## src/rtl/p2p_pkg.sv

```systemverilog
// rtl/p2p_pkg.sv - register map, response codes and decode helpers for the p2p control registers
package p2p_pkg;

    localparam int ADDR_LSB     = 2;
    localparam int ADDR_W       = 10;
    localparam int CNT_W        = 32;
    localparam int BLOCK_TX_LSB = 8;

    localparam logic [31:0] REG_ID_DEFAULT = 32'h5032_5001;

    // Word indexes, i.e. byte offset >> 2
    localparam logic [ADDR_W-1:0] OFF_ID          = 10'h000;
    localparam logic [ADDR_W-1:0] OFF_CTRL        = 10'h001;
    localparam logic [ADDR_W-1:0] OFF_SCRATCH     = 10'h002;
    localparam logic [ADDR_W-1:0] OFF_CNT_CLR     = 10'h003;
    localparam logic [ADDR_W-1:0] OFF_RX_CNT      = 10'h040;
    localparam logic [ADDR_W-1:0] OFF_DROP_CNT    = 10'h041;
    localparam logic [ADDR_W-1:0] OFF_PORT_STRIDE = 10'h004;

    localparam logic [1:0] RESP_OKAY   = 2'b00;
    localparam logic [1:0] RESP_SLVERR = 2'b10;

    function automatic logic [ADDR_W-1:0] port_off(input logic [ADDR_W-1:0] base, input int port);
        return base + OFF_PORT_STRIDE * ADDR_W'(port);
    endfunction

endpackage

```

## src/rtl/p2p_sat_counter.sv

```systemverilog
// rtl/p2p_sat_counter.sv - saturating event counter with synchronous clear
module p2p_sat_counter #(
    parameter int WIDTH = 32
) (
    input  logic             i_clk,
    input  logic             i_resetn,
    input  logic             i_inc,
    input  logic             i_clr,
    output logic [WIDTH-1:0] o_count
);

    logic [WIDTH-1:0] r_count;

    // Clear has priority over a coincident increment
    always_ff @(posedge i_clk) begin
        if (!i_resetn) begin
            r_count <= '0;
        end else if (i_clr) begin
            r_count <= '0;
        end else if (i_inc && (r_count != {WIDTH{1'b1}})) begin
            r_count <= r_count + WIDTH'(1);
        end
    end

    assign o_count = r_count;

endmodule

```

## src/rtl/p2p_axil_regs.sv

```systemverilog
// rtl/p2p_axil_regs.sv - AXI4-Lite control/status registers for the p2p plugin
module p2p_axil_regs
    import p2p_pkg::*;
#(
    parameter int          NUM_CMAC_PORT = 2,
    parameter logic [31:0] REG_ID        = REG_ID_DEFAULT
) (
    input  logic                     axil_aclk,
    input  logic                     axil_aresetn,
    input  logic                     s_axil_awvalid,
    input  logic [31:0]              s_axil_awaddr,
    output logic                     s_axil_awready,
    input  logic                     s_axil_wvalid,
    input  logic [31:0]              s_axil_wdata,
    output logic                     s_axil_wready,
    output logic                     s_axil_bvalid,
    output logic [1:0]               s_axil_bresp,
    input  logic                     s_axil_bready,
    input  logic                     s_axil_arvalid,
    input  logic [31:0]              s_axil_araddr,
    output logic                     s_axil_arready,
    output logic                     s_axil_rvalid,
    output logic [31:0]              s_axil_rdata,
    output logic [1:0]               s_axil_rresp,
    input  logic                     s_axil_rready,
    input  logic [NUM_CMAC_PORT-1:0] rx_pkt_pulse,
    input  logic [NUM_CMAC_PORT-1:0] drop_pkt_pulse,
    output logic [NUM_CMAC_PORT-1:0] block_rx,
    output logic [NUM_CMAC_PORT-1:0] block_tx
);

    localparam int N = NUM_CMAC_PORT;

    logic              r_awready, r_wready, r_arready;
    logic              r_aw_held, r_w_held;
    logic [ADDR_W-1:0] r_aw_idx;
    logic [31:0]       r_wdata;
    logic              r_bvalid, r_rvalid;
    logic [1:0]        r_bresp, r_rresp;
    logic [31:0]       r_rdata;
    logic [N-1:0]      r_ctrl_rx, r_ctrl_tx;
    logic [N-1:0]      r_block_rx, r_block_tx;
    logic [31:0]       r_scratch;

    logic              w_aw_fire, w_w_fire, w_ar_fire, w_wr_exec;
    logic              w_aw_held_nxt, w_w_held_nxt, w_bvalid_nxt, w_rvalid_nxt;
    logic              w_wr_err, w_rd_err;
    logic [ADDR_W-1:0] w_ar_idx;
    logic [31:0]       w_rd_data;
    logic [N-1:0]      w_cnt_clr;
    logic [CNT_W-1:0]  w_rx_cnt   [N];
    logic [CNT_W-1:0]  w_drop_cnt [N];
    logic              w_unused_addr;

    assign w_ar_idx      = s_axil_araddr[ADDR_LSB +: ADDR_W];
    assign w_unused_addr = ^{s_axil_awaddr[31:ADDR_LSB+ADDR_W], s_axil_awaddr[ADDR_LSB-1:0],
                             s_axil_araddr[31:ADDR_LSB+ADDR_W], s_axil_araddr[ADDR_LSB-1:0]};

    // A write executes once both halves have been captured in earlier cycles
    assign w_aw_fire     = s_axil_awvalid && r_awready;
    assign w_w_fire      = s_axil_wvalid && r_wready;
    assign w_wr_exec     = r_aw_held && r_w_held;
    assign w_aw_held_nxt = !w_wr_exec && (r_aw_held || w_aw_fire);
    assign w_w_held_nxt  = !w_wr_exec && (r_w_held || w_w_fire);
    assign w_bvalid_nxt  = w_wr_exec || (r_bvalid && !s_axil_bready);
    assign w_ar_fire     = s_axil_arvalid && r_arready;
    assign w_rvalid_nxt  = w_ar_fire || (r_rvalid && !s_axil_rready);

    assign w_wr_err  = !((r_aw_idx == OFF_CTRL) || (r_aw_idx == OFF_SCRATCH) || (r_aw_idx == OFF_CNT_CLR));
    assign w_cnt_clr = (w_wr_exec && (r_aw_idx == OFF_CNT_CLR)) ? r_wdata[N-1:0] : '0;

    always_comb begin
        w_rd_data = '0;
        w_rd_err  = 1'b0;
        case (w_ar_idx)
            OFF_ID:      w_rd_data = REG_ID;
            OFF_CTRL: begin
                w_rd_data[N-1:0]            = r_ctrl_rx;
                w_rd_data[BLOCK_TX_LSB +: N] = r_ctrl_tx;
            end
            OFF_SCRATCH: w_rd_data = r_scratch;
            OFF_CNT_CLR: w_rd_data = '0;
            default:     w_rd_err  = 1'b1;
        endcase
        for (int i = 0; i < N; i++) begin
            if (w_ar_idx == port_off(OFF_RX_CNT, i)) begin
                w_rd_data = w_rx_cnt[i];
                w_rd_err  = 1'b0;
            end
            if (w_ar_idx == port_off(OFF_DROP_CNT, i)) begin
                w_rd_data = w_drop_cnt[i];
                w_rd_err  = 1'b0;
            end
        end
    end

    always_ff @(posedge axil_aclk) begin
        if (!axil_aresetn) begin
            r_awready <= 1'b0;
            r_wready  <= 1'b0;
            r_aw_held <= 1'b0;
            r_w_held  <= 1'b0;
            r_aw_idx  <= '0;
            r_wdata   <= '0;
            r_bvalid  <= 1'b0;
            r_bresp   <= RESP_OKAY;
        end else begin
            r_aw_held <= w_aw_held_nxt;
            r_w_held  <= w_w_held_nxt;
            r_bvalid  <= w_bvalid_nxt;
            r_awready <= !w_aw_held_nxt && !w_bvalid_nxt;
            r_wready  <= !w_w_held_nxt && !w_bvalid_nxt;
            if (w_aw_fire) r_aw_idx <= s_axil_awaddr[ADDR_LSB +: ADDR_W];
            if (w_w_fire)  r_wdata  <= s_axil_wdata;
            if (w_wr_exec) r_bresp  <= w_wr_err ? RESP_SLVERR : RESP_OKAY;
        end
    end

    always_ff @(posedge axil_aclk) begin
        if (!axil_aresetn) begin
            r_arready <= 1'b0;
            r_rvalid  <= 1'b0;
            r_rdata   <= '0;
            r_rresp   <= RESP_OKAY;
        end else begin
            r_rvalid  <= w_rvalid_nxt;
            r_arready <= !w_rvalid_nxt;
            if (w_ar_fire) begin
                r_rdata <= w_rd_data;
                r_rresp <= w_rd_err ? RESP_SLVERR : RESP_OKAY;
            end
        end
    end

    always_ff @(posedge axil_aclk) begin
        if (!axil_aresetn) begin
            r_ctrl_rx  <= '0;
            r_ctrl_tx  <= '0;
            r_scratch  <= '0;
            r_block_rx <= '0;
            r_block_tx <= '0;
        end else begin
            if (w_wr_exec && (r_aw_idx == OFF_CTRL)) begin
                r_ctrl_rx <= r_wdata[N-1:0];
                r_ctrl_tx <= r_wdata[BLOCK_TX_LSB +: N];
            end
            if (w_wr_exec && (r_aw_idx == OFF_SCRATCH)) r_scratch <= r_wdata;
            r_block_rx <= r_ctrl_rx;
            r_block_tx <= r_ctrl_tx;
        end
    end

    for (genvar gi = 0; gi < N; gi++) begin : g_port
        p2p_sat_counter #(.WIDTH(CNT_W)) u_rx_cnt (
            .i_clk    (axil_aclk),
            .i_resetn (axil_aresetn),
            .i_inc    (rx_pkt_pulse[gi]),
            .i_clr    (w_cnt_clr[gi]),
            .o_count  (w_rx_cnt[gi])
        );
        p2p_sat_counter #(.WIDTH(CNT_W)) u_drop_cnt (
            .i_clk    (axil_aclk),
            .i_resetn (axil_aresetn),
            .i_inc    (drop_pkt_pulse[gi]),
            .i_clr    (w_cnt_clr[gi]),
            .o_count  (w_drop_cnt[gi])
        );
    end

    assign s_axil_awready = r_awready;
    assign s_axil_wready  = r_wready;
    assign s_axil_bvalid  = r_bvalid;
    assign s_axil_bresp   = r_bresp;
    assign s_axil_arready = r_arready;
    assign s_axil_rvalid  = r_rvalid;
    assign s_axil_rdata   = r_rdata;
    assign s_axil_rresp   = r_rresp;
    assign block_rx       = r_block_rx;
    assign block_tx       = r_block_tx;

endmodule

```

## config.mk

```make
export PLATFORM = asap7
export DESIGN_NAME = p2p_axil_regs
export DESIGN_NICKNAME = d
export VERILOG_FILES = /design/src/rtl/p2p_pkg.sv /design/src/rtl/p2p_sat_counter.sv /design/src/rtl/p2p_axil_regs.sv
export SDC_FILE = /design/constraint.sdc
export NUM_CORES = 1
export LEC_CHECK = 0
export CAP_MARGIN = 20
export CORE_UTILIZATION = 50
export CORNER = BC
export DETAILED_ROUTE_END_ITERATION = 6
export DONT_BUFFER_PORTS = 1
export GPL_TIMING_DRIVEN = 0
export PLACE_DENSITY = 0.78
export SETUP_SLACK_MARGIN = 10.0
export SLEW_MARGIN = 20
export SYNTH_ARGS = -nofsm -noshare
export SYNTH_HDL_FRONTEND = slang
export SYNTH_SLANG_ARGS = --single-unit
```

## constraint.sdc

```tcl
# times in ps, capacitances in fF
create_clock -name axil_aclk -period 490 [get_ports axil_aclk]
set_input_delay 98 -clock axil_aclk [delete_from_list [all_inputs] [get_ports axil_aclk]]
set_output_delay 98 -clock axil_aclk [all_outputs]
set_load 2 [all_outputs]
```

## asap7_excerpts/config.mk

```make
# Some lines of asap7/config.mk
# The design's config.mk overrides what is set with ?=.
export DONT_USE_CELLS          = *x1p*_ASAP7* *xp*_ASAP7*
export DONT_USE_CELLS          += SDF* ICG*
export IO_PLACER_H             ?= M4
export IO_PLACER_V             ?= M5
export PLACE_DENSITY ?= 0.60
export MIN_ROUTING_LAYER       ?= M2
export MIN_CLK_ROUTING_LAYER   ?= M4
export MAX_ROUTING_LAYER       ?= M7
```

## asap7_excerpts/tech.lef

```lef
# Some lines of asap7/lef/asap7_tech_1x_201209.lef
LAYER M1
  TYPE ROUTING ;
  DIRECTION VERTICAL ;
  PITCH 0.036 ;
  WIDTH 0.018 ;
END M1
LAYER M2
  TYPE ROUTING ;
  DIRECTION HORIZONTAL ;
  WIDTH 0.018 ;
  PITCH 0.045 0.036 ;
END M2
LAYER M3
  TYPE ROUTING ;
  DIRECTION VERTICAL ;
  PITCH 0.036 ;
  WIDTH 0.018 ;
END M3
LAYER M4
  TYPE ROUTING ;
  DIRECTION HORIZONTAL ;
  PITCH 0.048 ;
  WIDTH 0.024 ;
END M4
LAYER M5
  TYPE ROUTING ;
  DIRECTION VERTICAL ;
  PITCH 0.048 ;
  WIDTH 0.024 ;
END M5
LAYER M6
  TYPE ROUTING ;
  DIRECTION HORIZONTAL ;
  PITCH 0.064 ;
  WIDTH 0.032 ;
END M6
LAYER M7
  TYPE ROUTING ;
  DIRECTION VERTICAL ;
  PITCH 0.064 ;
  WIDTH 0.032 ;
  TYPE ROUTING ;
  DIRECTION VERTICAL ;
END M7
# Some lines of asap7/lef/asap7sc7p5t_28_R_1x_220121a.lef
SITE asap7sc7p5t
  CLASS CORE ;
  SIZE 0.054 BY 0.270 ;
END asap7sc7p5t
```

## asap7_excerpts/setRC.tcl

```tcl
# Some lines of asap7/setRC.tcl
# Resistance in kohm and capacitance in fF, per um of wire. Final timing uses extracted values instead.
set_layer_rc -layer M2 -resistance 4.62311E-02 -capacitance 1.84542E-01
set_layer_rc -layer M3 -resistance 3.63251E-02 -capacitance 1.53955E-01
set_layer_rc -layer M4 -resistance 2.03083E-02 -capacitance 1.89434E-01
set_layer_rc -layer M5 -resistance 1.93005E-02 -capacitance 1.71593E-01
set_layer_rc -layer M6 -resistance 1.18619E-02 -capacitance 1.76146E-01
set_layer_rc -layer M7 -resistance 1.25311E-02 -capacitance 1.47030E-01
set_wire_rc -signal -resistance 3.23151E-02 -capacitance 1.73323E-01
set_wire_rc -clock -resistance 5.13971E-02 -capacitance 1.44549E-01
```

## asap7_excerpts/cells.lib

```liberty
/* An excerpt, not the whole library; the values are those that the flow read. Cells: for some kinds
   of gate, the type with the most instances after synthesis of the first run. It also covers part
   of the worst setup path after synthesis of the first run. Some of that path's arcs have their
   delay table, in full. All files have the units and conditions of the first. Everything else is
   left out. */
/* asap7/lib/NLDM/asap7sc7p5t_AO_RVT_FF_nldm_211120.lib.gz */
library (asap7sc7p5t_AO_RVT_FF_nldm_211120) {
  delay_model : table_lookup;
  capacitive_load_unit (1,ff);
  leakage_power_unit : "1pW";
  time_unit : "1ps";
  voltage_unit : "1V";
  nom_temperature : 0;
  nom_voltage : 0.77;
  operating_conditions (PVT_0P77V_0C) {
    process : 1;
    temperature : 0;
    voltage : 0.77;
  }
  cell (AO21x1_ASAP7_75t_R) {
    area : 0.08748;
    leakage_power () {
      value : 82.0151;
    }
    pin (Y) {
      direction : output;
      function : "(A1 * A2) + (B)";
      max_capacitance : 46.08;
    }
    pin (A1) {
      direction : input;
      capacitance : 0.620008;
      rise_capacitance : 0.620008;
      fall_capacitance : 0.611597;
    }
    pin (A2) {
      direction : input;
      capacitance : 0.634173;
      rise_capacitance : 0.634173;
      fall_capacitance : 0.634001;
    }
    pin (B) {
      direction : input;
      capacitance : 0.634463;
      rise_capacitance : 0.626818;
      fall_capacitance : 0.634463;
    }
  }
}
/* asap7/lib/NLDM/asap7sc7p5t_INVBUF_RVT_FF_nldm_220122.lib.gz */
library (asap7sc7p5t_INVBUF_RVT_FF_nldm_211120) {
  lu_table_template (delay_template_7x7_x1) {
    variable_1 : input_net_transition;
    variable_2 : total_output_net_capacitance;
  }
  cell (BUFx2_ASAP7_75t_R) {
    area : 0.0729;
    pin (Y) {
      direction : output;
      function : "A";
      max_capacitance : 92.16;
      timing () {
        related_pin : "A";
        timing_sense : positive_unate;
        timing_type : combinational;
        cell_fall (delay_template_7x7_x1) {
          index_1 ("5, 10, 20, 40, 80, 160, 320");
          index_2 ("1.44, 2.88, 5.76, 11.52, 23.04, 46.08, 92.16");
          values ( \
            "13.3951, 15.6055, 19.421, 26.363, 39.8217, 66.6058, 120.096", \
            "15.033, 17.2451, 21.0313, 27.9712, 41.4448, 68.2199, 121.71", \
            "18.1586, 20.3794, 24.1683, 31.066, 44.5322, 71.325, 124.821", \
            "22.9131, 25.2633, 29.1814, 36.1697, 49.6531, 76.4239, 129.922", \
            "29.5341, 32.0679, 36.0939, 43.2757, 56.7233, 83.4518, 136.725", \
            "38.7051, 41.5085, 45.8997, 53.2235, 66.7106, 93.3994, 146.873", \
            "51.8613, 55.0698, 59.9474, 67.7138, 81.4166, 108.192, 161.789" \
          );
        }
      }
    }
    pin (A) {
      direction : input;
      capacitance : 0.577042;
      rise_capacitance : 0.577042;
      fall_capacitance : 0.576706;
    }
  }
  cell (INVx1_ASAP7_75t_R) {
    area : 0.04374;
    leakage_power () {
      value : 32.6162;
    }
    pin (Y) {
      direction : output;
      function : "!A";
      max_capacitance : 46.08;
    }
    pin (A) {
      direction : input;
      capacitance : 0.683716;
      rise_capacitance : 0.683678;
      fall_capacitance : 0.683716;
    }
  }
}
/* asap7/lib/NLDM/asap7sc7p5t_OA_RVT_FF_nldm_211120.lib.gz */
library (asap7sc7p5t_OA_RVT_FF_nldm_211120) {
  cell (OA211x2_ASAP7_75t_R) {
    area : 0.11664;
    leakage_power () {
      value : 109.87;
    }
    pin (Y) {
      direction : output;
      function : "(A1 * B * C) + (A2 * B * C)";
      max_capacitance : 92.16;
    }
    pin (A1) {
      direction : input;
      capacitance : 0.541166;
      rise_capacitance : 0.536639;
      fall_capacitance : 0.541166;
    }
    pin (A2) {
      direction : input;
      capacitance : 0.570419;
      rise_capacitance : 0.570067;
      fall_capacitance : 0.570419;
    }
    pin (B) {
      direction : input;
      capacitance : 0.437017;
      rise_capacitance : 0.437017;
      fall_capacitance : 0.430291;
    }
    pin (C) {
      direction : input;
      capacitance : 0.447261;
      rise_capacitance : 0.447261;
      fall_capacitance : 0.439142;
    }
  }
}
/* asap7/lib/NLDM/asap7sc7p5t_SIMPLE_RVT_FF_nldm_211120.lib.gz */
library (asap7sc7p5t_SIMPLE_RVT_FF_nldm_250407) {
  lu_table_template (delay_template_7x7) {
    variable_1 : input_net_transition;
    variable_2 : total_output_net_capacitance;
  }
  cell (OR3x1_ASAP7_75t_R) {
    area : 0.08748;
    cell_leakage_power : 72.8067;
    leakage_power () {
      value : 72.8067;
    }
    pin (Y) {
      direction : output;
      function : "(A) + (B) + (C)";
      max_capacitance : 46.08;
    }
    pin (A) {
      direction : input;
      capacitance : 0.653695;
      rise_capacitance : 0.653695;
      fall_capacitance : 0.652467;
    }
    pin (B) {
      direction : input;
      capacitance : 0.613187;
      rise_capacitance : 0.60146;
      fall_capacitance : 0.613187;
    }
    pin (C) {
      direction : input;
      capacitance : 0.646268;
      rise_capacitance : 0.633163;
      fall_capacitance : 0.646268;
    }
  }
  cell (OR5x1_ASAP7_75t_R) {
    area : 0.11664;
    pin (Y) {
      direction : output;
      function : "(A) + (B) + (C) + (D) + (E)";
      max_capacitance : 46.08;
      timing () {
        related_pin : "E";
        timing_sense : positive_unate;
        timing_type : combinational;
        cell_fall (delay_template_7x7) {
          index_1 ("5, 10, 20, 40, 80, 160, 320");
          index_2 ("0.72, 1.44, 2.88, 5.76, 11.52, 23.04, 46.08");
          values ( \
            "31.5083, 34.6834, 39.835, 48.3359, 63.0679, 90.3514, 143.77", \
            "32.3439, 35.5111, 40.6736, 49.1681, 63.9006, 91.1815, 144.6", \
            "33.7983, 36.968, 42.1233, 50.6051, 65.3382, 92.6386, 146.06", \
            "36.176, 39.3605, 44.5211, 53.0345, 67.7755, 95.0875, 148.482", \
            "39.1863, 42.4702, 47.7857, 56.4203, 71.3412, 98.781, 152.188", \
            "43.464, 46.8916, 52.3713, 61.2829, 76.4368, 104.05, 157.606", \
            "50.9656, 54.6716, 60.5459, 69.905, 85.5438, 113.487, 167.243" \
          );
        }
      }
    }
    pin (A) {
      direction : input;
      capacitance : 0.56734;
      rise_capacitance : 0.56734;
      fall_capacitance : 0.565436;
    }
    pin (B) {
      direction : input;
      capacitance : 0.522478;
      rise_capacitance : 0.511084;
      fall_capacitance : 0.522478;
    }
    pin (C) {
      direction : input;
      capacitance : 0.520474;
      rise_capacitance : 0.508527;
      fall_capacitance : 0.520474;
    }
    pin (D) {
      direction : input;
      capacitance : 0.52088;
      rise_capacitance : 0.508005;
      fall_capacitance : 0.52088;
    }
    pin (E) {
      direction : input;
      capacitance : 0.561649;
      rise_capacitance : 0.547954;
      fall_capacitance : 0.561649;
    }
  }
}
/* asap7/lib/NLDM/asap7sc7p5t_SEQ_RVT_FF_nldm_220123.lib */
library (asap7sc7p5t_SEQ_RVT_FF_nldm_220123) {
  cell (DFFHQNx1_ASAP7_75t_R) {
    area : 0.2916;
    leakage_power () {
      value : 150.698;
    }
    pin (QN) {
      direction : output;
      function : "IQN";
      max_capacitance : 46.08;
    }
    pin (CLK) {
      direction : input;
      capacitance : 0.52201;
      rise_capacitance : 0.517449;
      fall_capacitance : 0.52201;
    }
    pin (D) {
      direction : input;
      capacitance : 0.62135;
      rise_capacitance : 0.62135;
      fall_capacitance : 0.619256;
    }
    ff (IQN,IQNN) {
      clocked_on : "CLK";
      next_state : "!D";
    }
  }
}
```

== Word-level counts from Yosys, hierarchy flattened ==
Cells that the tools add are included.

* Flip-flop bits (word level): 253
* Input port bits: 107
* Logic and storage cells: 90

* Equal/unequal tests: 14
* Reduce and logical (&&, ||, !) cells: 34
* Bitwise logic cells: 1
* $add $sub $neg: 4
* Muxes and demuxes: 16

{| class="wikitable"
|+ Operator list
! kind !! count
|-
| $add 32x1->32 const B || 4
|-
| $mux 32 || 4
|-
| $ne 32x32->1 const B || 4
|-
| $pmux 22 s2 || 1
|-
| $eq 10x2->1 const B || 4
|-
| $eq 10x7->1 const B || 4
|-
| $eq 10x1->1 const B || 2
|-
| $logic_and 1x1->1 || 17
|-
| $logic_not 10->1 || 1
|-
| $logic_not 1->1 || 7
|-
| $logic_or 1x1->1 || 6
|-
| $mux 2 || 3
|-
| $mux 6 || 1
|-
| $pmux 2 s3 || 1
|-
| $mux 1 || 5
|-
| $pmux 2 s2 || 1
|-
| $reduce_or 2->1 || 2
|-
| $reduce_or 4->1 || 1
|-
| $not 1->1 || 1
|}

== Depth between registers and ports, before layout ==
Gate-level depths: netlist of the first run.

* Depth after elaboration: 8
* Gate-level depth with buffers: 8
* Gate-level depth less buffers: 5

== Modules after synthesis ==
From an unflattened synthesis of the first run, not the netlist that was laid out.

* Cells, all modules: 1562
* Area total of the unflattened synthesis: 190.444 um2

{| class="wikitable"
|+ Modules (own cells, without submodules)
! module !! area an instance (um2) !! times used !! cells an instance !! sequential area each (um2)
|-
| p2p_sat_counter || 23.970 || 4 || 193 || 9.331
|-
| p2p_axil_regs || 94.566 || 1 || 790 || 35.867
|}

== Worst setup path after synthesis of the first run ==
OpenSTA, ideal clock, no wires.

* Path kind: input to register
* From: in s_axil_araddr[10]
* To: reg r_rdata[0], in the netlist s_axil_rdata[0]
* Arrival: 262.3 ps
* Path buffers: 2
* Data required time: 474.7 ps
* Stages on the path: 7
* Path slack: 212.4 ps
* Path through: OR4x1 > OR5x1 > BUFx2 > BUFx2 > AOI211x1 > OR4x1 > AND3x1

* Longest elaborated chain between the ends: 6
* Elaborated cells between the ends (all ways): 12
* Those cells by class: 6 x eq/ne; 5 x mux; 1 x reduce/logical

{| class="wikitable"
|+ Ends and longest elaborated chain
! item !! line !! source
|-
| start: declaration || p2p_axil_regs.sv:20 || <nowiki>input logic [31:0] s_axil_araddr,</nowiki>
|-
| $eq 10x2->1 (tied with other cells) || p2p_axil_regs.sv:75 || <nowiki>case (w_ar_idx)</nowiki>
|-
| $pmux 2 s3 || p2p_axil_regs.sv:75 ||
|-
| $mux 32 || p2p_axil_regs.sv:86 || <nowiki>if (w_ar_idx == port_off(OFF_RX_CNT, i)) begin</nowiki>
|-
| $mux 32 || p2p_axil_regs.sv:90 || <nowiki>if (w_ar_idx == port_off(OFF_DROP_CNT, i)) begin</nowiki>
|-
| $mux 32 || p2p_axil_regs.sv:86 ||
|-
| $mux 32 * || p2p_axil_regs.sv:90 ||
|-
| end signal: assignment || p2p_axil_regs.sv:129 || <nowiki>r_rdata <= w_rd_data;</nowiki>
|-
| end: declaration || p2p_axil_regs.sv:40 || <nowiki>logic [31:0] r_rdata;</nowiki>
|}

Mark *: on every way between the ends. The rest lies on a longest branch, timed or not.
A chain may end at the register's enable or synchronous reset.

== Worst setup path in the final report of the first run ==
* From: reg r_wready, in the netlist s_axil_wready
* To: out s_axil_wready

{| class="wikitable"
|+ RTL lines
! item !! line !! source
|-
| start: declaration || p2p_axil_regs.sv:34 || <nowiki>logic r_awready, r_wready, r_arready;</nowiki>
|-
| start signal: assignment || p2p_axil_regs.sv:112 || <nowiki>r_wready <= !w_w_held_nxt && !w_bvalid_nxt;</nowiki>
|-
| end: declaration || p2p_axil_regs.sv:15 || <nowiki>output logic s_axil_wready,</nowiki>
|}

No word-level cell between the ends.

== Cells and area after synthesis of the first run, for the excerpt's cell types ==
{| class="wikitable"
|+ Cells by type
! cell type !! count !! total area (um2)
|-
| DFFHQNx1 || 251 || 73.192
|-
| INVx1 || 161 || 7.042
|-
| AO21x1 || 119 || 10.410
|-
| OR3x1 || 115 || 10.060
|-
| OA211x2 || 111 || 12.947
|-
| BUFx2 || 94 || 6.853
|-
| OR5x1 || 21 || 2.449
|-
| types not in the excerpt (33) || 633 || 69.620
|-
| all cells || 1505 || 192.573
|}

== Cell delays on the worst setup path before layout of the first run ==
OpenSTA, ideal clock, no wires.

* Path kind: input to register
* Input arrival: 98.0 ps

{| class="wikitable"
|+ Arc by arc
! cell type !! timing arc !! edge in and out !! input transition (ps) !! load capacitance (fF) !! cell delay (ps)
|-
| OR4x1 || D to Y || fall to fall || 0.0 || 3.57 || 34.2
|-
| OR5x1 || E to Y || fall to fall || 24.0 || 1.15 || 36.2
|-
| BUFx2 || A to Y || fall to fall || 13.8 || 6.36 || 22.9
|-
| BUFx2 || A to Y || fall to fall || 18.8 || 6.40 || 24.6
|-
| AOI211x1 || B to Y || fall to rise || 19.0 || 1.22 || 14.3
|-
| OR4x1 || D to Y || rise to rise || 20.1 || 0.65 || 15.1
|-
| AND3x1 || C to Y || rise to rise || 7.4 || 0.62 || 17.1
|}

* Arrival: 262.3 ps
* Data required time: 474.7 ps
* Path slack: 212.4 ps

==> flow_metrics.py, run 1 <==
metrics = {
    "sta": {
        "tns_ps": 0,
        "period_share_pct": 54.0,
        "timing.final.crit_period_ps": 264,
        "hold_violations": 0,
        "worst_slew_pin_slew_ps": 89.0,
        "setup_viol": 0,
        "rsz0062_at_grt": "false",
        "clock_skew_ps": 8.16,
        "timing.fmax_mhz": 3780,
        "timing.slew.headroom_pct": 72.2,
        "slew_violations": 0,
        "worst_slack_ps": 226,
    },
    "floorplan": {
        "start_util_pct": 50.7,
        "dieArea_sq_um": 468,
        "num_rows": 72,
        "coreArea_sq_um": 380,
        "fp.dieW_microns": 21.6,
        "ios": 152,
        "dieHeight_microns": 21.6,
    },
    "synthesis": {
        "synth_area_leaders": "DFFHQNx1 (38%), OA211x2 (6.7%), AO21x1 (5.4%), OR3x1 (5.2%), INVx1 (3.7%)",
        "async_reset_ff_share_pct": 0,
        "synth_top_area_share_pct": 38.0,
        "syn_avg_cell_area_sq_um": 0.128,
        "synthDistinctLibCells": 40,
        "ys_seq_elements": 251,
        "post-synth-top-area-cell": "DFFHQNx1",
        "ys_seq_area_share_pct": 38.0,
        "ys_warn_count": 1,
        "synth-main-ff-cell": "DFFHQNx1",
        "synthCells": 1505,
        "synth_area_sq_um": 193,
    },
    "setup_path": {
        "endpoint_kind": "primary output",
        "slowest_stage": "DFFHQNx1",
        "crit_fanout": 10,
        "cpPeakStageDelay_ps": 34,
        "cp.arrival_ps": 167,
        "cp-start-kind": "register",
        "crit_chain": "INVx1 -> BUFx2",
        "path_class": "reg2out",
        "crit_family": "buffers and inverters",
        "path_buf_inv": 2,
        "required_ps": 392,
    },
    "clock_network": {
        "cts_resized": 0,
        "cts_setup_buffers": 0,
        "holdBufCountCts": 0,
        "cts_buffers": 29,
        "clock-sinks": 251,
        "cts_root_buf": "BUFx4",
        "path_clk_slew_ps": 14,
        "cts.path.max_buffers": 3,
        "clkLatencyLatePin_ps": 80,
        "cts_tree": "built",
        "htreeDepth": 1,
    },
    "power": {
        "irDropWorstVdd_mv": 2.63,
        "fin_total_pwr_mw": 1.62,
        "powerDensity_nw_per_um2": 7910,
        "power_leakage_nw": 125,
    },
    "final_layout": {
        "nNetsFinal": 1644,
        "drive_gt1_share_pct": 27.9,
        "finish.utilization_pct": 53.7,
        "area_delta_synth_final_pct": 6.00,
        "fin_area_sq_um": 204,
        "num_antenna_cells": 0,
    },
    "routing": {
        "ant_nets": 0,
        "first_pass_iters": 5,
        "drt_wl_total_microns": 4750,
        "vias_per_cell": 8.67,
        "drt_iter0_drc": 336,
        "wl_per_cell_microns": 2.80,
        "drc": 0,
        "num_vias": 14720,
    },
    "placement": {
        "placed_area_sq_um": 197,
        "port_buffers": 0,
        "hpwl_microns": 3650,
        "preCtsSetupSlack_ps": 189,
        "gp_congestion": 0.621,
    },
    "grt": {
        "grt_pass1_wl_microns": 7100,
        "track_usage_pct": 12.0,
        "grt_max_degree": 16,
        "grt_remaining_overflow": 0,
        "grt_pass1_vias": 13067,
    },
    "run": {
        "drv_cap": 0,
    },
    "outcome": {
        "outcome": "finished clean",
    },
    "min_path": {
        "hp-class": "in2reg",
    },
}
metal layers:
metal | vias up | routed length (microns) | GRT usage (%)
M1 | 5461 | - | -
M2 | 7924 | 1660 | 27.2
M3 | 1161 | 2250 | 24.0
M4 | 174 | 659 | 4.40
M5 | 0 | 183 | 2.85
M6 | 0 | 0 | 0
M7 | - | 0 | 0
stage by stage:
stage	cells	hold WS (ps)
after CTS	1698	23.5
after global placement	1650	38.8
after detailed placement	1650	38.7
after global routing	1698	20.6
after floorplan	1506	36.8
final	1698	25.1
layout make-up:
class | instances | area [sq um]
Clock inverter | 3 | 0.262
Tie cell | 2 | 0.0875
Clock buffer | 45 | 7.04
Inverter | 161 | 7.04
Sequential cell | 251 | 73.2
Buffer | 110 | 8.44
Fill cell | 1868 | 176
Tap cell | 144 | 4.20
Multi-Input combinational cell | 982 | 104
power breakdown:
part	total, mW	internal [mW]	switching [mW]
Sequential	0.814	0.801	0.0128
Combinational	0.149	0.0627	0.0865
Clock	0.652	0.367	0.285
synth_stat cells (7+ instances only):
master	count
NOR2x1	58
OAI21x1	53
OA31x2	8
NAND2x1	61
AO21x1	119
OR5x1	21
AND5x1	24
OR3x1	115
AO31x2	8
DFFHQNx1	251
NOR3x1	22
OR4x1	64
BUFx2	94
INVx1	161
OA211x2	111
AOI221x1	17
NAND3x1	7
AOI21x1	41
OA21x2	50
AND4x1	12
AND3x1	75
OR2x2	30
AOI211x1	10
BUFx3	12
AND2x2	49
sequential cells by signal, summed over array words and instances (netlist names), 2 cells and up:
name and flops:
r_wdata 32, r_aw_idx 10, r_scratch 32, r_ctrl_rx 2, block_rx 2, g_port.u_drop_cnt.o_count 64
r_ctrl_tx 2, s_axil_rdata 32, block_tx 2, g_port.u_rx_cnt.o_count 64
logic make-up (layout without fill, tap and decap cells):
kind of cell / Yosys count / in the layout / synth area share [%]
AOI/OAI and AO/OA: 433 / 433 / 26.3
xor gates and xnor gates: 6 / 6 / 0.500
buffers and inverters: 271 / 319 / 8.04
DFF: 251 / 251 / 38.0
other: 1 / 2 / 0.0227
and+or+nand+nor: 543 / 543 / 27.1
worst reg2reg max path: stages, from the launching register on:
cell and delay [ps]:
DFFHQNx1 56, OR4x1 45, OR3x1 25, BUFx3 19, OR4x1 33, BUFx3 25
NAND3x1 20, AND3x1 20
cells in the final DEF (no fill, tap or decap), types with 4 or more instances in the layout:
cell	Yosys	routed
OAI21x1	53	53
BUFx3	12	12
AOI221x1	17	17
OA211x2	111	111
AO21x1	119	119
OR4x1	64	64
BUFx12	0	5
BUFx8	0	26
AND2x2	49	49
AND4x1	12	12
OA31x2	8	8
OR3x1	115	115
BUFx4	1	4
OA21x2	50	50
BUFx2	94	100
NAND3x1	7	7
AND3x1	75	75
AOI211x1	10	10
OR5x1	21	21
NOR2x1	58	58
AOI21x1	41	41
INVx1	161	161
AO221x1	6	6
BUFx4f	0	5
AND5x1	24	24
NAND2x1	61	61
DFFHQNx1	251	251
OR2x2	30	30
NOR3x1	22	22
AO31x2	8	8
final timing paths:
kind              cells after the start                                            end                                          from  slack [ps]
hold reg to reg                       1   g_port[0].u_drop_cnt.o_count[6]$_SDFFE_PP0P_  g_port[0].u_drop_cnt.o_count[6]$_SDFFE_PP0P_          40
hold / removal                        2                       s_axil_rvalid$_SDFF_PN0_                                 s_axil_rready          25
setup reg to reg                      7  g_port[0].u_drop_cnt.o_count[20]$_SDFFE_PP0P_  g_port[0].u_drop_cnt.o_count[1]$_SDFFE_PP0P_         237
setup / recovery                      2                                  s_axil_wready                      s_axil_wready$_SDFF_PN0_         226
No activity file was read; power rests on OpenSTA's default activity.
==> inputs of run 2 (changes only) <==
==> constraint.sdc (replaced) <==
# times in ps, capacitances in fF
create_clock -name axil_aclk -period 247 [get_ports axil_aclk]
set_input_delay 49.4 -clock axil_aclk [delete_from_list [all_inputs] [get_ports axil_aclk]]
set_output_delay 49.4 -clock axil_aclk [all_outputs]
set_load 2 [all_outputs]
==> flow_metrics.py, run 2 (synthesis results as in run 1) <==
metrics = {
    "outcome": {
        "outcome": "finished clean",
    },
    "floorplan": {
        "dieHeight_microns": 21.6,
        "coreArea_sq_um": 380,
        "ios": 152,
        "start_util_pct": 50.7,
        "fp.dieW_microns": 21.6,
        "num_rows": 72,
        "dieArea_sq_um": 468,
    },
    "setup_path": {
        "cpPeakStageDelay_ps": 50,
        "endpoint_kind": "register",
        "crit_fanout": 10,
        "slowest_stage": "DFFHQNx1",
        "cp.arrival_ps": 309,
        "path_buf_inv": 1,
        "crit_chain": "OR4x1 -> OR3x2 -> OR4x1 -> BUFx3 -> NAND3x1 -> AND3x1",
        "path_class": "reg2reg",
        "required_ps": 318,
        "r2r_setup_slack_ps": 9,
        "critPathMostFrequentCell": "OR4x1",
        "cp-start-kind": "register",
        "crit_family": "simple AND/OR/NAND/NOR gates",
    },
    "sta": {
        "timing.fmax_mhz": 4200,
        "worst_slew_pin_slew_ps": 78.3,
        "clock_skew_ps": 9.14,
        "setup_viol": 0,
        "timing.slew.headroom_pct": 75.5,
        "hold_ws_ps": 1.29,
        "tns_ps": 0,
        "slew_violations": 0,
        "rsz0062_at_grt": "true",
        "timing.final.crit_period_ps": 238,
        "worst_slack_ps": 8.94,
        "period_share_pct": 96.4,
        "hold_violations": 0,
    },
    "clock_network": {
        "path_clk_slew_ps": 13,
        "clkLatencyLatePin_ps": 81,
        "cts_buffers": 29,
        "cts_root_buf": "BUFx4",
        "cts.path.max_buffers": 3,
        "cts_tree": "built",
        "htreeDepth": 1,
        "clock-sinks": 251,
    },
    "run": {
        "drv_cap": 0,
    },
    "final_layout": {
        "fin_cells": 1861,
        "nNetsFinal": 1807,
        "drive_gt1_share_pct": 35.8,
        "area_delta_synth_final_pct": 12.7,
        "num_antenna_cells": 0,
        "final_cell_mix": "DFFHQNx1 (241), BUFx2 (224), INVx1 (161)",
        "fin_area_sq_um": 217,
        "final_common_cell": "DFFHQNx1",
    },
    "grt": {
        "grt_pass1_vias": 13835,
        "grt_remaining_overflow": 0,
        "grt_pass1_wl_microns": 7490,
        "track_usage_pct": 12.6,
        "grt_max_degree": 16,
    },
    "routing": {
        "drc": 0,
        "num_vias": 15717,
        "ant_nets": 0,
        "wl_per_cell_microns": 2.73,
        "vias_per_cell": 8.45,
        "first_pass_iters": 4,
        "drt_iter0_drc": 383,
        "drt_wl_total_microns": 5080,
    },
    "placement": {
        "port_buffers": 0,
        "placed_area_sq_um": 197,
        "preCtsSetupSlack_ps": -5.56,
        "hpwl_microns": 3650,
        "dp_cells": 1650,
        "gp_congestion": 0.621,
    },
    "power": {
        "power_leakage_nw": 137,
        "powerDensity_nw_per_um2": 15100,
        "irDropWorstVdd_mv": 5.15,
    },
    "min_path": {
        "hp-class": "in2reg",
    },
}
==> run 2: layout make-up <==
type / count / area, sq um
buffer: 109 / 8.47
clock buffer: 45 / 7.04
clock inverter: 3 / 0.262
fill: 1753 / 163
inverter: 161 / 7.04
multi-input combinational: 982 / 104
sequential: 251 / 73.3
tap: 144 / 4.20
tie: 2 / 0.0875
timing repair buffer: 164 / 12.5
==> run 2: metal layers <==
metal,GRT usage [%],wire [microns],up-vias
M7,0,0,-
M6,0,0,0
M5,2.83,176,0
M4,3.95,699,174
M3,25.9,2490,1285
M2,28.6,1720,8471
M1,-,-,5787
==> run 2: worst register-to-register path: stages, from the launching register on <==
cell and delay (ps):
DFFHQNx1 50, OR4x1 45, OR3x2 38, OR4x1 30, BUFx3 25, NAND3x1 21, AND3x1 21
==> run 2: worst paths after layout <==
| check | end | from | cells after the start |
|---|---|---|---|
| setup / recovery | g_port[0].u_drop_cnt.o_count[20]$_SDFFE_PP0P_ | g_port[0].u_drop_cnt.o_count[21]$_SDFFE_PP0P_ | 6 |
| hold / removal | s_axil_rdata[1]$_SDFFE_PN0P_ | axil_aresetn | 3 |
| setup reg to reg | g_port[0].u_drop_cnt.o_count[20]$_SDFFE_PP0P_ | g_port[0].u_drop_cnt.o_count[21]$_SDFFE_PP0P_ | 6 |
| hold reg to reg | g_port[1].u_drop_cnt.o_count[31]$_SDFFE_PP0P_ | g_port[1].u_drop_cnt.o_count[31]$_SDFFE_PP0P_ | 1 |
==> run 2: report_power, final <==
group / switching (mW) / internal (mW) / total [mW]
clock: 0.571 / 0.729 / 1.30
combinational: 0.194 / 0.166 / 0.360
sequential: 0.0257 / 1.59 / 1.62
==> run 2: what timing repair did <==
item / 4_1_cts / 5_1_grt
hold buffers: 122 / 10
endpoints found under the hold margin: 58 / 15
resized for setup: 4 / 21
setup buffers: 5 / 27
endpoints found under the setup margin: 18 / 50
pin swaps: 3 / 3
==> run 2: through the flow <==
step	util (%)	total power, mW
3_3_place_gp	51.8	1.95
5_1_grt	57.1	3.33
2_1_floorplan	-	1.91
4_1_cts	56.2	3.25
6_report	57.1	3.28
3_5_place_dp	51.8	1.96
==> inputs of run 3 (changes only) <==
==> constraint.sdc (replaced) <==
# times in ps, capacitances in fF
create_clock -name axil_aclk -period 247 [get_ports axil_aclk]
set_input_delay 37.05 -clock axil_aclk [delete_from_list [all_inputs] [get_ports axil_aclk]]
set_output_delay 37.05 -clock axil_aclk [all_outputs]
set_load 2 [all_outputs]
==> flow_metrics.py, run 3 (synthesis results as in run 1) <==
metrics = {
    "final_layout": {
        "area_delta_synth_final_pct": 14.6,
        "drive_gt1_share_pct": 37.5,
        "final_common_cell": "BUFx2",
        "num_antenna_cells": 0,
        "fillCellCount": 1698,
        "nNetsFinal": 1859,
        "fin_area_sq_um": 221,
        "fin_cells": 1913,
        "finish.utilization_pct": 58.1,
        "final_cell_mix": "BUFx2 (277), DFFHQNx1 (242), INVx1 (161)",
    },
    "floorplan": {
        "ios": 152,
        "coreArea_sq_um": 380,
        "dieHeight_microns": 21.6,
        "fp.dieW_microns": 21.6,
        "start_util_pct": 50.7,
        "dieArea_sq_um": 468,
        "num_rows": 72,
    },
    "routing": {
        "ant_nets": 0,
        "drc": 0,
        "drt_wl_total_microns": 5270,
        "drt-m2-wl_microns": 1730,
        "first_pass_iters": 5,
        "vias_per_cell": 8.46,
        "num_vias": 16178,
        "top_layer": "M6",
        "wl_per_cell_microns": 2.75,
        "drt_iter0_drc": 435,
        "route.m4.wl_microns": 733,
        "m3WireLength_microns": 2590,
    },
    "clock_network": {
        "cts_tree": "built",
        "cts_root_buf": "BUFx4",
        "cts_buffers": 29,
        "clkLatencyLatePin_ps": 83,
        "cts.path.max_buffers": 3,
        "path_clk_slew_ps": 14,
        "htreeDepth": 1,
        "clock-sinks": 251,
    },
    "power": {
        "fin_total_pwr_mw": 3.31,
        "power_leakage_nw": 139,
        "powerDensity_nw_per_um2": 15000,
        "irDropWorstVdd_mv": 5.55,
    },
    "sta": {
        "timing.final.crit_period_ps": 238,
        "worst_slew_pin_slew_ps": 81.0,
        "timing.slew.headroom_pct": 74.7,
        "clock_skew_ps": 10.8,
        "hold_violations": 0,
        "rsz0062_at_grt": "true",
        "worst_slack_ps": 8.64,
        "slew_violations": 0,
        "period_share_pct": 96.5,
        "setup_viol": 0,
        "timing.fmax_mhz": 4200,
    },
    "setup_path": {
        "cp.arrival_ps": 311,
        "required_ps": 320,
        "endpoint_kind": "register",
        "slowest_stage": "DFFHQNx2",
        "crit_chain": "NOR2x1 -> AND5x1 -> NOR2x1 -> BUFx2 -> BUFx2 -> OA211x2",
        "cpPeakStageDelay_ps": 54,
        "cp-start-kind": "register",
        "path_class": "reg2reg",
        "crit_fanout": 10,
    },
    "placement": {
        "hpwl_microns": 3650,
        "preCtsSetupSlack_ps": -3.06,
        "dp_cells": 1650,
        "gp_congestion": 0.621,
        "placed_area_sq_um": 197,
        "port_buffers": 0,
    },
    "grt": {
        "grt_max_degree": 16,
        "track_usage_pct": 13.2,
        "grt_remaining_overflow": 0,
        "grt_pass1_wl_microns": 7790,
        "grt_pass1_vias": 14197,
    },
    "run": {
        "drv_cap": 0,
    },
    "min_path": {
        "hp-class": "in2reg",
    },
    "outcome": {
        "outcome": "finished clean",
    },
}
==> run 3: cell types whose count changed in the layout (fill, tap and decap cells not counted), sizes merged <==
cell  before  now
BUF      318  370
==> run 3: layer usage <==
metal	global-route usage, %	vias to the layer above
M7	0	-
M6	0	0
M5	2.98	4
M4	3.95	207
M3	27.6	1454
M2	29.4	8622
M1	-	5891
==> run 3: critical path, delay by kind of cell, from the launching register on <==
family / cells / cell delay (ps)
buf+inv: 2 / 56
compound gates: 1 / 33
flops: 1 / 54
simple gates: 3 / 80
==> run 3: per-stage QoR <==
| step | hold slack (ps) | TNS, ps |
|---|---|---|
| 5_1_grt | 0.238 | 0 |
| 2_1_floorplan | 36.8 | 0 |
| 6_report | 3.54 | 0 |
| 3_5_place_dp | 38.7 | -10.7 |
| 4_1_cts | 0.0449 | 0 |
| 3_3_place_gp | 38.8 | -3.54 |
==> run 3: area by class of cell <==
cell class	count	area, sq um	share of cell area (%)
buffer	109	8.50	3.85
multi-input combinational	982	104	47.1
sequential	251	73.3	33.2
tap	144	4.20	1.90
clock buffer	45	7.04	3.19
tie	2	0.0875	0.0396
timing repair buffer	216	16.3	7.37
clock inverter	3	0.262	0.119
inverter	161	7.04	3.19
==> run 3: power breakdown <==
group,internal [mW],switching (mW)
clock network,0.729,0.578
registers,1.59,0.0268
logic,0.179,0.203
==> run 3: path summary, 6_finish.rpt <==
kind	from	end	slack, ps	depth (start not counted)
max	r_aw_held$_SDFF_PN0_	g_port[0].u_rx_cnt.o_count[12]$_SDFFE_PP0P_	9	6
min	rx_pkt_pulse[0]	g_port[0].u_rx_cnt.o_count[9]$_SDFFE_PP0P_	4	4
max reg2reg	r_aw_held$_SDFF_PN0_	g_port[0].u_rx_cnt.o_count[12]$_SDFFE_PP0P_	9	6
min reg2reg	g_port[0].u_drop_cnt.o_count[31]$_SDFFE_PP0P_	g_port[0].u_drop_cnt.o_count[31]$_SDFFE_PP0P_	40	1
==> run 3: repair_timing <==
action,4_1_cts,5_1_grt
gates resized for setup,4,20
setup buffers,5,26
hold buffers,182,3
endpoints found under the hold margin,115,3
pin swaps,3,4
endpoints found under the setup margin,18,58
